File: src/rtl/apb_pkg.sv
// Shared types and constants for the APB master bridge.
package apb_pkg;

  typedef enum logic [1:0] {
    IDLE   = 2'd0,
    SETUP  = 2'd1,
    ACCESS = 2'd2,
    DONE   = 2'd3
  } apb_state_e;

  localparam int PSEL2_BIT  = 8;
  localparam int REG_ADDR_W = 8;
  localparam int REQ_ADDR_W = REG_ADDR_W + 1;

endpackage

File: src/rtl/apb_wait_timer.sv
// ACCESS-phase wait-state counter; flags the wait that would reach TIMEOUT_CYCLES.
module apb_wait_timer #(
  parameter int TIMEOUT_CYCLES = 16
) (
  input  logic clk,
  input  logic nreset,
  input  logic clear,
  input  logic enable,
  output logic expired
);

  localparam int CNT_W = (TIMEOUT_CYCLES > 0) ? $clog2(TIMEOUT_CYCLES + 1) : 1;
  localparam logic [CNT_W-1:0] LIMIT = CNT_W'(TIMEOUT_CYCLES);

  logic [CNT_W-1:0] count;

  always_ff @(posedge clk) begin
    if (!nreset || clear) begin
      count <= '0;
    end else if (enable && (count != LIMIT)) begin
      count <= count + 1'b1;
    end
  end

  // Expiry is flagged on the cycle whose increment would reach the limit,
  // so the transfer ends after exactly TIMEOUT_CYCLES ACCESS cycles.
  generate
    if (TIMEOUT_CYCLES == 0) begin : g_off
      assign expired = 1'b0;
    end else begin : g_on
      assign expired = enable && (count == CNT_W'(TIMEOUT_CYCLES - 1));
    end
  endgenerate

endmodule

File: src/rtl/apb_master.sv
// Processor read/write request to two-completer APB bridge with wait-state timeout.
module apb_master
  import apb_pkg::*;
#(
  parameter int TIMEOUT_CYCLES = 16,
  parameter int DATA_W         = 16
) (
  input  logic                  clk,
  input  logic                  nreset,
  input  logic                  wr_en,
  input  logic [REQ_ADDR_W-1:0] wr_addr,
  input  logic [DATA_W-1:0]     wr_data,
  output logic                  wr_done,
  input  logic                  rd_en,
  input  logic [REQ_ADDR_W-1:0] rd_addr,
  output logic [DATA_W-1:0]     rd_data,
  output logic                  rd_done,
  output logic                  err,
  output logic [REG_ADDR_W-1:0] paddr,
  output logic                  pwrite,
  output logic [DATA_W-1:0]     pwdata,
  output logic                  psel1,
  output logic                  psel2,
  output logic                  penable,
  input  logic                  pready1,
  input  logic                  pready2,
  input  logic [DATA_W-1:0]     prdata1,
  input  logic [DATA_W-1:0]     prdata2
);

  apb_state_e state, state_nxt;

  logic [REG_ADDR_W-1:0] paddr_nxt;
  logic                  pwrite_nxt;
  logic [DATA_W-1:0]     pwdata_nxt;
  logic                  psel1_nxt;
  logic                  psel2_nxt;
  logic                  penable_nxt;
  logic                  wr_done_nxt;
  logic                  rd_done_nxt;
  logic [DATA_W-1:0]     rd_data_nxt;
  logic                  err_nxt;

  logic                  sel_ready;
  logic [DATA_W-1:0]     sel_prdata;
  logic                  req_active;
  logic                  timer_clear;
  logic                  timer_en;
  logic                  timer_expired;

  // Only the completer chosen at SETUP is listened to; psel2 doubles as the selector.
  assign sel_ready   = psel2 ? pready2 : pready1;
  assign sel_prdata  = psel2 ? prdata2 : prdata1;
  assign req_active  = pwrite ? wr_en : rd_en;
  assign timer_clear = (state != ACCESS);
  assign timer_en    = (state == ACCESS) && !sel_ready;

  apb_wait_timer #(
    .TIMEOUT_CYCLES(TIMEOUT_CYCLES)
  ) u_wait_timer (
    .clk    (clk),
    .nreset (nreset),
    .clear  (timer_clear),
    .enable (timer_en),
    .expired(timer_expired)
  );

  always_ff @(posedge clk) begin
    if (!nreset) begin
      state <= IDLE;
    end else begin
      state <= state_nxt;
    end
  end

  always_comb begin
    state_nxt   = state;
    paddr_nxt   = paddr;
    pwrite_nxt  = pwrite;
    pwdata_nxt  = pwdata;
    psel1_nxt   = psel1;
    psel2_nxt   = psel2;
    penable_nxt = penable;
    wr_done_nxt = wr_done;
    rd_done_nxt = rd_done;
    rd_data_nxt = rd_data;
    err_nxt     = err;

    unique case (state)
      IDLE: begin
        if (wr_en) begin
          pwrite_nxt = 1'b1;
          paddr_nxt  = wr_addr[REG_ADDR_W-1:0];
          pwdata_nxt = wr_data;
          psel1_nxt  = !wr_addr[PSEL2_BIT];
          psel2_nxt  = wr_addr[PSEL2_BIT];
          state_nxt  = SETUP;
        end else if (rd_en) begin
          pwrite_nxt = 1'b0;
          paddr_nxt  = rd_addr[REG_ADDR_W-1:0];
          psel1_nxt  = !rd_addr[PSEL2_BIT];
          psel2_nxt  = rd_addr[PSEL2_BIT];
          state_nxt  = SETUP;
        end
      end

      SETUP: begin
        penable_nxt = 1'b1;
        state_nxt   = ACCESS;
      end

      ACCESS: begin
        // A ready completer wins over a timeout landing on the same cycle.
        if (sel_ready || timer_expired) begin
          psel1_nxt   = 1'b0;
          psel2_nxt   = 1'b0;
          penable_nxt = 1'b0;
          err_nxt     = !sel_ready;
          if (pwrite) begin
            wr_done_nxt = 1'b1;
          end else begin
            rd_done_nxt = 1'b1;
            rd_data_nxt = sel_ready ? sel_prdata : '0;
          end
          state_nxt = DONE;
        end
      end

      DONE: begin
        // Park here until the level request is withdrawn so it cannot re-issue.
        if (!req_active) begin
          wr_done_nxt = 1'b0;
          rd_done_nxt = 1'b0;
          state_nxt   = IDLE;
        end
      end

      default: state_nxt = IDLE;
    endcase
  end

  always_ff @(posedge clk) begin
    if (!nreset) begin
      paddr   <= '0;
      pwrite  <= 1'b0;
      pwdata  <= '0;
      psel1   <= 1'b0;
      psel2   <= 1'b0;
      penable <= 1'b0;
      wr_done <= 1'b0;
      rd_done <= 1'b0;
      rd_data <= '0;
      err     <= 1'b0;
    end else begin
      paddr   <= paddr_nxt;
      pwrite  <= pwrite_nxt;
      pwdata  <= pwdata_nxt;
      psel1   <= psel1_nxt;
      psel2   <= psel2_nxt;
      penable <= penable_nxt;
      wr_done <= wr_done_nxt;
      rd_done <= rd_done_nxt;
      rd_data <= rd_data_nxt;
      err     <= err_nxt;
    end
  end

endmodule

File: config.mk
export PLATFORM = ihp-sg13g2
export DESIGN_NAME = apb_master
export DESIGN_NICKNAME = d
export VERILOG_FILES = /design/src/rtl/apb_pkg.sv /design/src/rtl/apb_wait_timer.sv /design/src/rtl/apb_master.sv
export SDC_FILE = /design/constraint.sdc
export NUM_CORES = 1
export LEC_CHECK = 0
export BUFFER_PORTS_ARGS = -buffer_cell sg13g2_buf_2
export CAP_MARGIN = 20
export CORE_MARGIN = 18
export CORE_UTILIZATION = 50
export CTS_CLUSTER_DIAMETER = 100
export CTS_CLUSTER_SIZE = 8
export DETAILED_ROUTE_END_ITERATION = 6
export GPL_ROUTABILITY_DRIVEN = 0
export PLACE_DENSITY = 0.84
export SLEW_MARGIN = 20
export SYNTH_ARGS = -nofsm -noshare
export SYNTH_HDL_FRONTEND = slang
export SYNTH_SLANG_ARGS = --single-unit
File: constraint.sdc
create_clock -name clk -period 1.23 [get_ports clk]
set_input_delay 0.3075 -clock clk [delete_from_list [all_inputs] [get_ports clk]]
set_output_delay 0.3075 -clock clk [all_outputs]
set_load 0.05 [all_outputs]
==> flow_summary.yaml, run 1 <==
sta:
  setup_violations: 0
  fin_tns_setup_ps: 0
  drv_fanout: 0
  finalMaxSlewViolations: 0
  max_freq_mhz: 902
  min_period_over_period_pct: 90.1
  clock-skew-final_ps: 6.02
  hold_violations: 0
  slew-limit-headroom_pct: 90.5
  period_needed_ps: 1110
  worstMarginPinSlew_ps: 238
  grt_setup_unrepaired: "false"
worst_setup_path:
  crit_path_top_delay_cell: "dfrbpq_2"
  path_class: "reg -> out"
  crit_chain: "buf_2, buf_2"
  path_buf_inv: 2
  crit_top_cell: "buf_2"
  critPathMaxFanout: 8
  reg2regPathDepth: 5
  cp_data_arrival_time_ps: 800
  r2r_slack_ps: 140
  path_delay_family: "buffers and inverters"
  worstReg2RegStart: "u_wait_timer.count[2]"
  crit_path_end_kind: "output port"
  timing.rr.end: "rd_data[3]"
  max_stage_delay_ps: 230
  cp.required_ps: 920
  startpoint_type: "flop"
yosys:
  netlist_area_sq_um: 5060
  synth_cell_types: 31
  yosysWarnings: 1
  synthCells: 303
  seq_area_frac_synth_pct: 52.3
  ys.flop_type: "dfrbpq_1"
  yosys.area.top_type_share_pct: 52.3
  postSynthAreaPerCell_sq_um: 16.7
  yosys.area.top_type: "dfrbpq_1"
  ys_ff_latch: 54
  yosys-top-cells-area: "dfrbpq_1 52%, nand3_1 6.8%, mux2_1 6.1%"
detailed_routing:
  wire_per_inst_um: 21.8
  vias: 2565
  routed-wl-metal4_um: 196
  drtIter0Drc: 137
  firstDrtPassIters: 4
  drt-metal2-wl_um: 6480
  via_per_inst: 5.14
  ant_nets: 0
  top_layer_used: "Metal5"
  drc: 0
  wl_um: 10900
  wl_metal3_um: 4210
floorplanning:
  taps: 0
  die_h_um: 137
  num_rows: 26
  floorplan.io_pins: 119
  initial_core_util_pct: 51.3
  fp.dieW_um: 137
  die_area_sq_um: 18700
  coreArea_sq_um: 9860
cts:
  clk_path_buf_depth: 2
  clk_pin_slew_ps: 50
  htree_levels: 3
  cts_hold_buffers: 0
  cts_tree: "done"
  cts_root_buf: "buf_4"
  cts_made_buffers: 9
  cts.sinks: 54
  cts_setup_buffers: 0
  clk_latency_ps: 230
place:
  hpwlAfterDp_um: 9170
  port-buffer-count: 118
  dpl_cell_area_sq_um: 6550
power:
  switching_power_w: 0.000852
  p_leak_nw: 227
  power_frac_seq_pct: 65.7
  total_power_w: 0.00392
  power_density_nw_per_um2: 586
  intPower_w: 0.00307
  swShare_pct: 21.7
  p_comb_share_pct: 18.3
  p_clk_share_pct: 16.0
  ir_worst_vdd_mv: 6.60
cells_and_area:
  area_delta_synth_final_pct: 32.2
  drive_gt1_share_pct: 27.1
  multi_input_area_sq_um: 2110
  layout.nets: 571
  num-fill-cells: 528
  diodes: 0
  fin_area_sq_um: 6690
  ff_latch_area_sq_um: 2650
job:
  timing.max_cap.violations: 0
min_path:
  holdPathStages: 3
  holdCritStartpoint: "wr_data[13]"
  min_to: "pwdata[13]"
  worstHoldPathType: "in -> reg"
global_routing:
  grt_start_max_net_pins: 9
  grt_pass1_vias: 2684
  grt_pass1_wl_um: 16600
  antenna_found_initial: 0
  overflow: 0
  track_usage_pct: 8.02
outcome:
  status: "complete, no violations"
-- layout make-up --
type	count	area share, %
tie cells	54	5.86
multi-input cells	217	31.6
flip-flops and latches	54	39.6
inverters	10	0.813
clock buffers	9	1.95
clock inverters	2	0.163
repair buffers	153	20.1
-- how the worst max path moves through the flow --
| stage | from | endpoint | slack [ps] | cells past startpoint |
|---|---|---|---|---|
| finish | psel2 | psel2 | 120 | 2 |
| global route | u_wait_timer.count[2] | rd_data[11] | 30 | 5 |
| CTS | psel2 | psel2 | 10 | 2 |
| detailed placement | pready1 | rd_data[0] | 110 | 6 |
| global placement | pready1 | rd_data[14] | 140 | 6 |
| floorplan | psel2 | rd_data[0] | 70 | 7 |
-- logic make-up after synthesis --
logic type | share of synthesized area [%]
flops | 52.3
buf+inv | 5.88
mux | 6.49
xor+xnor | 1.15
simple gates | 23.5
other cells | 0.143
compound gates | 10.5
-- repair_timing --
action / CTS / global route
endpoints found under the setup margin: 0 / 1
gates resized for setup: 0 / 1
endpoints found under the hold margin: 0 / 0
-- worst reg2reg max path, stage by stage (launching register included) --
cell,delay [ps]
dfrbpq_1,230
and4_1,210
a21oi_2,80
nor3_2,200
buf_1,170
o21ai_1,80
-- state kept, by name (all words and copies together) (netlist names) --
name	count
psel1	1
u_wait_timer.count	5
pwrite	1
psel2	1
err	1
rd_data	16
wr_done	1
rd_done	1
pwdata	16
penable	1
state	2
paddr	8
-- routing by layer --
| metal | track usage [%] | vias up |
|---|---|---|
| Metal1 | - | 1417 |
| Metal2 | 22.4 | 1100 |
| Metal3 | 11.0 | 42 |
| Metal4 | 0 | 6 |
| Metal5 | 0 | - |
-- power by group through the flow --
stage / Combinational (W) / Clock (W) / Sequential [W]
final: 0.000718 / 0.000628 / 0.00258
after global routing: 0.000781 / 0.000713 / 0.00258
after CTS: 0.000718 / 0.000649 / 0.00258
after detailed placement: 0.000714 / 0 / 0.00261
after global placement: 0.000700 / 0 / 0.00261
after floorplan: 0.000314 / 0 / 0.00278
-- through the flow --
step	util (%)	cells	setup WS, ps	hold WS, ps
after detailed placement	66.4	488	105	285
after floorplan	-	356	71.6	298
after global placement	66.4	488	137	284
after global routing	67.9	499	32.9	231
final	67.9	499	122	251
after CTS	67.9	499	10.2	243
-- layout by cell type (no fill, tap or decap) --
cell      Yosys  final
or3_1         1      1
a221oi_1      1      1
a22oi_1       2      2
buf_1        15     32
and4_1        1      1
buf_2         2    120
nand4_1       2      2
nor3_1       10     10
buf_4         0      9
nand3b_1      1      1
nor3_2        1      1
a21oi_1      28     28
nand3_1      38     38
dfrbpq_1     54     53
nand2_1      38     38
nor4_1        3      3
nor2_1       20     20
xnor2_1       4      4
o21ai_1      21     21
a21oi_2       1      1
and3_1        1      1
inv_1        10     12
nor2b_1      10     10
mux2_2        1      1
mux2_1       17     17
tiehi         1     54
dfrbpq_2      0      1
nand2b_1      3      3
a21o_1        3      3
and2_1        9      9
nor2b_2       1      1
buf_8         3      1
-- synthesized netlist by cell type, types with 2 or more instances --
cell	number
buf_8	3
and2_1	9
o21ai_1	21
xnor2_1	4
nor3_1	10
a22oi_1	2
dfrbpq_1	54
nand3_1	38
buf_1	15
inv_1	10
a21o_1	3
nor4_1	3
nor2_1	20
buf_2	2
a21oi_1	28
nand2b_1	3
nand2_1	38
nor2b_1	10
nand4_1	2
mux2_1	17
Note: power is estimated with default switching activity, not from simulation.
==> run 2, diff against run 1 <==
- CORE_UTILIZATION: 50 -> 25
- PLACE_DENSITY: 0.84 -> not set
- PLACE_DENSITY_LB_ADDON: not set -> 0.3
==> flow_summary.yaml, run 2 (synthesized netlist as in run 1, its figures left out) <==
worst_setup_path:
  cp.required_ps: 1280
  timing.rr.end: "rd_data[4]"
  cp-endpoint: "rd_data[4]"
  crit_path_top_delay_cell: "dfrbpq_1"
  r2r_slack_ps: 140
  cp_data_arrival_time_ps: 1140
  max_stage_delay_ps: 260
  path_buf_inv: 1
  crit_chain: "nor2b_1, and3_1, buf_1, nand3_1, o21ai_1"
  critPathMaxFanout: 8
  worstReg2RegStart: "state[1]"
  crit_path_end_kind: "flop"
  cp.depth: 5
  reg2regPathDepth: 5
  path_delay_family: "simple AND/OR/NAND/NOR gates"
  startpoint: "state[1]"
  path_class: "reg -> reg"
  startpoint_type: "flop"
cells_and_area:
  drive_gt1_share_pct: 27.5
  reg_top3: "pwdata x16, rd_data x16, paddr x8"
  area_delta_synth_final_pct: 36.1
  final_common_cell: "buf_2"
  diodes: 0
  instances_no_fill: 509
  layout.nets: 576
  final_cell_mix: "122 x buf_2, 54 x tiehi, 53 x dfrbpq_1"
  num-fill-cells: 1342
sta:
  max_freq_mhz: 914
  slew-limit-headroom_pct: 89.1
  layout_setup_ws_ps: 136
  finalMaxSlewViolations: 0
  setup_violations: 0
  period_needed_ps: 1090
  drv_fanout: 0
  grt_setup_unrepaired: "false"
  min_period_over_period_pct: 88.9
  fin_tns_setup_ps: 0
  worstMarginPinSlew_ps: 272
  hold_violations: 0
  clock-skew-final_ps: 4.20
global_routing:
  grt_pass1_wl_um: 17800
  grt_start_max_net_pins: 9
  grt_pass1_vias: 2664
  overflow: 0
  antenna_found_initial: 0
  track_usage_pct: 5.04
power:
  power_frac_seq_pct: 59.1
  p_clk_share_pct: 23.9
  total_power_w: 0.00437
  p_leak_nw: 831
  ir_worst_vdd_mv: 12.8
  intPower_w: 0.00341
  power_density_nw_per_um2: 635
  switching_power_w: 0.000963
  swShare_pct: 22.0
  p_comb_share_pct: 16.9
cts:
  cts_setup_buffers: 0
  clk_path_buf_depth: 2
  clk_pin_slew_ps: 30
  cts.sinks: 54
  cts_root_buf: "buf_8"
  postCtsResizedCells: 0
  cts_tree: "done"
  htree_levels: 3
  clk_latency_ps: 180
  cts_hold_buffers: 0
  cts_made_buffers: 9
floorplanning:
  fp.dieW_um: 178
  die_area_sq_um: 31800
  taps: 0
  coreArea_sq_um: 19800
  die_h_um: 178
  num_rows: 37
  initial_core_util_pct: 25.6
  floorplan.io_pins: 119
detailed_routing:
  via_per_inst: 4.95
  drtIter0Drc: 97
  firstDrtPassIters: 4
  wire_per_inst_um: 23.3
  drc: 0
  ant_nets: 0
  wl_um: 11900
  vias: 2519
place:
  hpwlAfterDp_um: 9860
  port-buffer-count: 118
  pre_cts_slack_ps: 101
  dp.cells: 493
outcome:
  status: "complete, no violations"
min_path:
  worstHoldPathType: "reg -> reg"
job:
  timing.max_cap.violations: 0
[run 2: cell types whose count changed in the layout (fill, tap and decap cells not counted)]
cell,delta
buf_1,+5
buf_2,+2
buf_4,-8
buf_8,+11
[run 2: worst min-delay path by stage]
stage,startpoint,end,slack [ps],cells past startpoint
floorplan,u_wait_timer.count[4],u_wait_timer.count[4],300,2
global placement,pwdata[14],pwdata[14],280,2
detailed placement,pwdata[14],pwdata[14],280,2
CTS,wr_data[7],pwdata[7],290,3
global route,wr_data[0],pwdata[0],290,3
finish,pwdata[12],pwdata[12],290,2
[run 2: power by group through the flow]
| stage | logic [W] | registers (W) | clock network, W |
|---|---|---|---|
| 2_1_floorplan | 0.000314 | 0.00278 | 0 |
| 3_3_place_gp | 0.000738 | 0.00261 | 0 |
| 3_5_place_dp | 0.000747 | 0.00261 | 0 |
| 4_1_cts | 0.000749 | 0.00259 | 0.00110 |
| 5_1_grt | 0.000811 | 0.00260 | 0.00117 |
| 6_report | 0.000740 | 0.00259 | 0.00105 |
[run 2: layout make-up]
cell class	instances	area (sq um)	area share, %
sequential	54	2650	38.4
inverter	10	54.4	0.790
clock inverter	2	10.9	0.158
multi-input combinational	217	2110	30.7
clock buffer	14	249	3.61
timing repair buffer	158	1420	20.7
tie	54	392	5.69
[run 2: worst min-delay path: stages, from the launching register on]
cell and delay, ps:
dfrbpq_1 180, nand2_1 30, a21oi_1 50
[run 2: metrics by stage]
step	util, %	area (sq um)	hold WS (ps)
3_3_place_gp	33.5	6630	283
3_5_place_dp	33.5	6630	284
6_report	34.8	6890	293
2_1_floorplan	-	5450	298
5_1_grt	34.8	6890	292
4_1_cts	34.8	6890	293
[run 2: layer usage]
layer	routed length (um)	vias to the layer above	GRT usage, %
Metal4	65	0	0.0428
Metal3	5330	15	8.20
Metal5	0	-	0
Metal2	6480	1069	12.4
Metal1	-	1435	-
==> run 3, diff against run 2 <==
- SYNTH_HIERARCHICAL: not set -> 1
==> flow_summary.yaml, run 3 <==
outcome:
  status: "complete, but fails checks"
  violations: "setup timing"
global_routing:
  track_usage_pct: 4.96
  overflow: 0
  gr-usage-metal4_pct: 0
  antenna_found_initial: 0
  metal2_usage_pct: 11.9
  use_metal3_pct: 8.35
  busiest_layer: "Metal2"
  grt_pass1_wl_um: 17100
  grt_start_max_net_pins: 9
  grt_pass1_vias: 2577
cells_and_area:
  diodes: 0
  area_delta_synth_final_pct: 41.4
  layout.nets: 573
  drive_gt1_share_pct: 29.4
  final_common_cell: "buf_2"
  reg_top3: "pwdata x16, rd_data x16, paddr x8"
  utilization_pct: 36.5
  instances_no_fill: 506
  final_cell_mix: "125 x buf_2, 54 x tiehi, 53 x dfrbpq_1"
  num-fill-cells: 1246
cts:
  clk_latency_ps: 180
  clk_pin_slew_ps: 30
  cts_made_buffers: 9
  cts.sinks: 54
  clk_path_buf_depth: 2
  cts_root_buf: "buf_8"
  htree_levels: 3
  cts_hold_buffers: 0
  cts_tree: "done"
worst_setup_path:
  path_class: "reg -> reg"
  critPathMaxFanout: 4
  crit_path_end_kind: "flop"
  startpoint_type: "flop"
  cp_data_arrival_time_ps: 1370
  cp.required_ps: 1280
floorplanning:
  floorplan.io_pins: 119
  coreArea_sq_um: 19000
  die_h_um: 176
  initial_core_util_pct: 25.8
  taps: 0
  num_rows: 36
  die_area_sq_um: 31000
  fp.dieW_um: 176
sta:
  slew-limit-headroom_pct: 91.7
  worstMarginPinSlew_ps: 208
  drv_fanout: 0
  setup_violations: 20
  finalMaxSlewViolations: 0
  max_freq_mhz: 757
  min_period_over_period_pct: 107
  clock-skew-final_ps: 2.31
  layout_setup_ws_ps: -91.5
  grt_setup_unrepaired: "true"
  hold_violations: 0
  fin_tns_setup_ps: -1430
  period_needed_ps: 1320
yosys:
  synthCells: 282
  ys_ff_latch: 54
  yosys.area.top_type_share_pct: 53.9
  seq_area_frac_synth_pct: 53.9
  yosysWarnings: 4
  synth_commonest_cells: "54 x dfrbpq_1, 39 x nand2_1, 37 x a21oi_1"
  netlist_area_sq_um: 4910
  postSynthAreaPerCell_sq_um: 17.4
  yosys-top-cells-area: "dfrbpq_1 54%, mux2_1 9.2%, a21oi_1 6.8%"
  synth_cell_types: 27
  yosys.area.top_type: "dfrbpq_1"
  ys.flop_type: "dfrbpq_1"
  synth_most_common_cell: "dfrbpq_1"
power:
  switching_power_w: 0.000966
  p_clk_share_pct: 23.5
  p_leak_nw: 788
  power_density_nw_per_um2: 637
  ir_worst_vdd_mv: 3.42
  p_comb_share_pct: 18.1
  power_frac_seq_pct: 58.4
  swShare_pct: 21.8
  intPower_w: 0.00345
detailed_routing:
  drc: 0
  drtIter0Drc: 70
  via_per_inst: 4.81
  wl_um: 11500
  firstDrtPassIters: 4
  vias: 2433
  ant_nets: 0
  wire_per_inst_um: 22.6
job:
  timing.max_cap.violations: 0
place:
  hpwlAfterDp_um: 9330
  port-buffer-count: 118
  dp.cells: 479
min_path:
  worstHoldPathType: "reg -> reg"
==> run 3: cell types whose count changed in the layout (fill, tap and decap cells not counted), moves of 7 or more <==
cell     before  now
a21oi_1      28   37
and2_1        9    2
buf_1        37   48
mux2_1       17   25
nand3_1      38   19
nor2_1       20   13
==> run 3: cells by family (layout without fill, tap and decap cells) <==
| logic type | count (synthesis) | after routing | share of synthesized area [%] |
|---|---|---|---|
| xor+xnor | 3 | 3 | 0.887 |
| simple gates | 106 | 106 | 18.0 |
| mux | 26 | 26 | 9.65 |
| other cells | 2 | 54 | 0.296 |
| compound gates | 63 | 63 | 11.7 |
| buf+inv | 28 | 200 | 5.58 |
| flops | 54 | 54 | 53.9 |
==> run 3: final timing paths <==
kind | start | endpoint | slack, ps | cells past startpoint
worst max-delay path | psel2 | wr_done | -90 | 10
worst min-delay path | err | err | 300 | 2
worst max register to register | psel2 | wr_done | -90 | 10
worst min register to register | err | err | 300 | 2
==> run 3: layer usage <==
| layer | vias to the layer above | share of wire (%) | routed length [um] |
|---|---|---|---|
| Metal4 | 0 | 0.63 | 72 |
| Metal2 | 1015 | 54 | 6140 |
| Metal1 | 1396 | - | - |
| Metal5 | - | 0 | 0 |
| Metal3 | 22 | 46 | 5240 |
==> run 3: through the flow <==
stage / worst slack [ps] / hold WS [ps] / cell area, sq um / power, W
final: -91.5 / 297 / 6940 / 0.00442
after global routing: -218 / 287 / 6940 / 0.00462
after CTS: -108 / 291 / 6860 / 0.00447
after detailed placement: -246 / 289 / 6570 / 0.00340
after global placement: -204 / 287 / 6570 / 0.00339
after floorplan: -299 / 293 / 5290 / 0.00312
==> run 3: power by group through the flow <==
stage	Clock, W	Sequential, W	Combinational, W
after floorplan	0	0.00279	0.000332
after global placement	0	0.00260	0.000783
after detailed placement	0	0.00261	0.000792
after CTS	0.00109	0.00258	0.000798
after global routing	0.00115	0.00259	0.000873
final	0.00104	0.00258	0.000801
==> run 3: critical path, stage by stage (launching register included) <==
cell	delay, ps
dfrbpq_2	190
mux2_2	180
nor2_2	60
nand4_1	100
or3_1	170
inv_2	40
o21ai_1	80
buf_1	80
buf_2	80
o21ai_1	80
nor2b_2	120
==> run 3: layout make-up <==
| class | count | area [sq um] | share of cell area [%] |
|---|---|---|---|
| Timing Repair Buffer | 176 | 1610 | 23.2 |
| Multi-Input combinational cell | 198 | 1990 | 28.6 |
| Clock inverter | 2 | 10.9 | 0.157 |
| Inverter | 8 | 47.2 | 0.680 |
| Tie cell | 54 | 392 | 5.65 |
| Sequential cell | 54 | 2650 | 38.1 |
| Clock buffer | 14 | 249 | 3.58 |
==> run 3: timing repair <==
action                     4_1_cts  5_1_grt
gates resized for setup          3        5
setup buffers                    3        8
setup endpoints to repair       20       24
pin swaps                        2        8
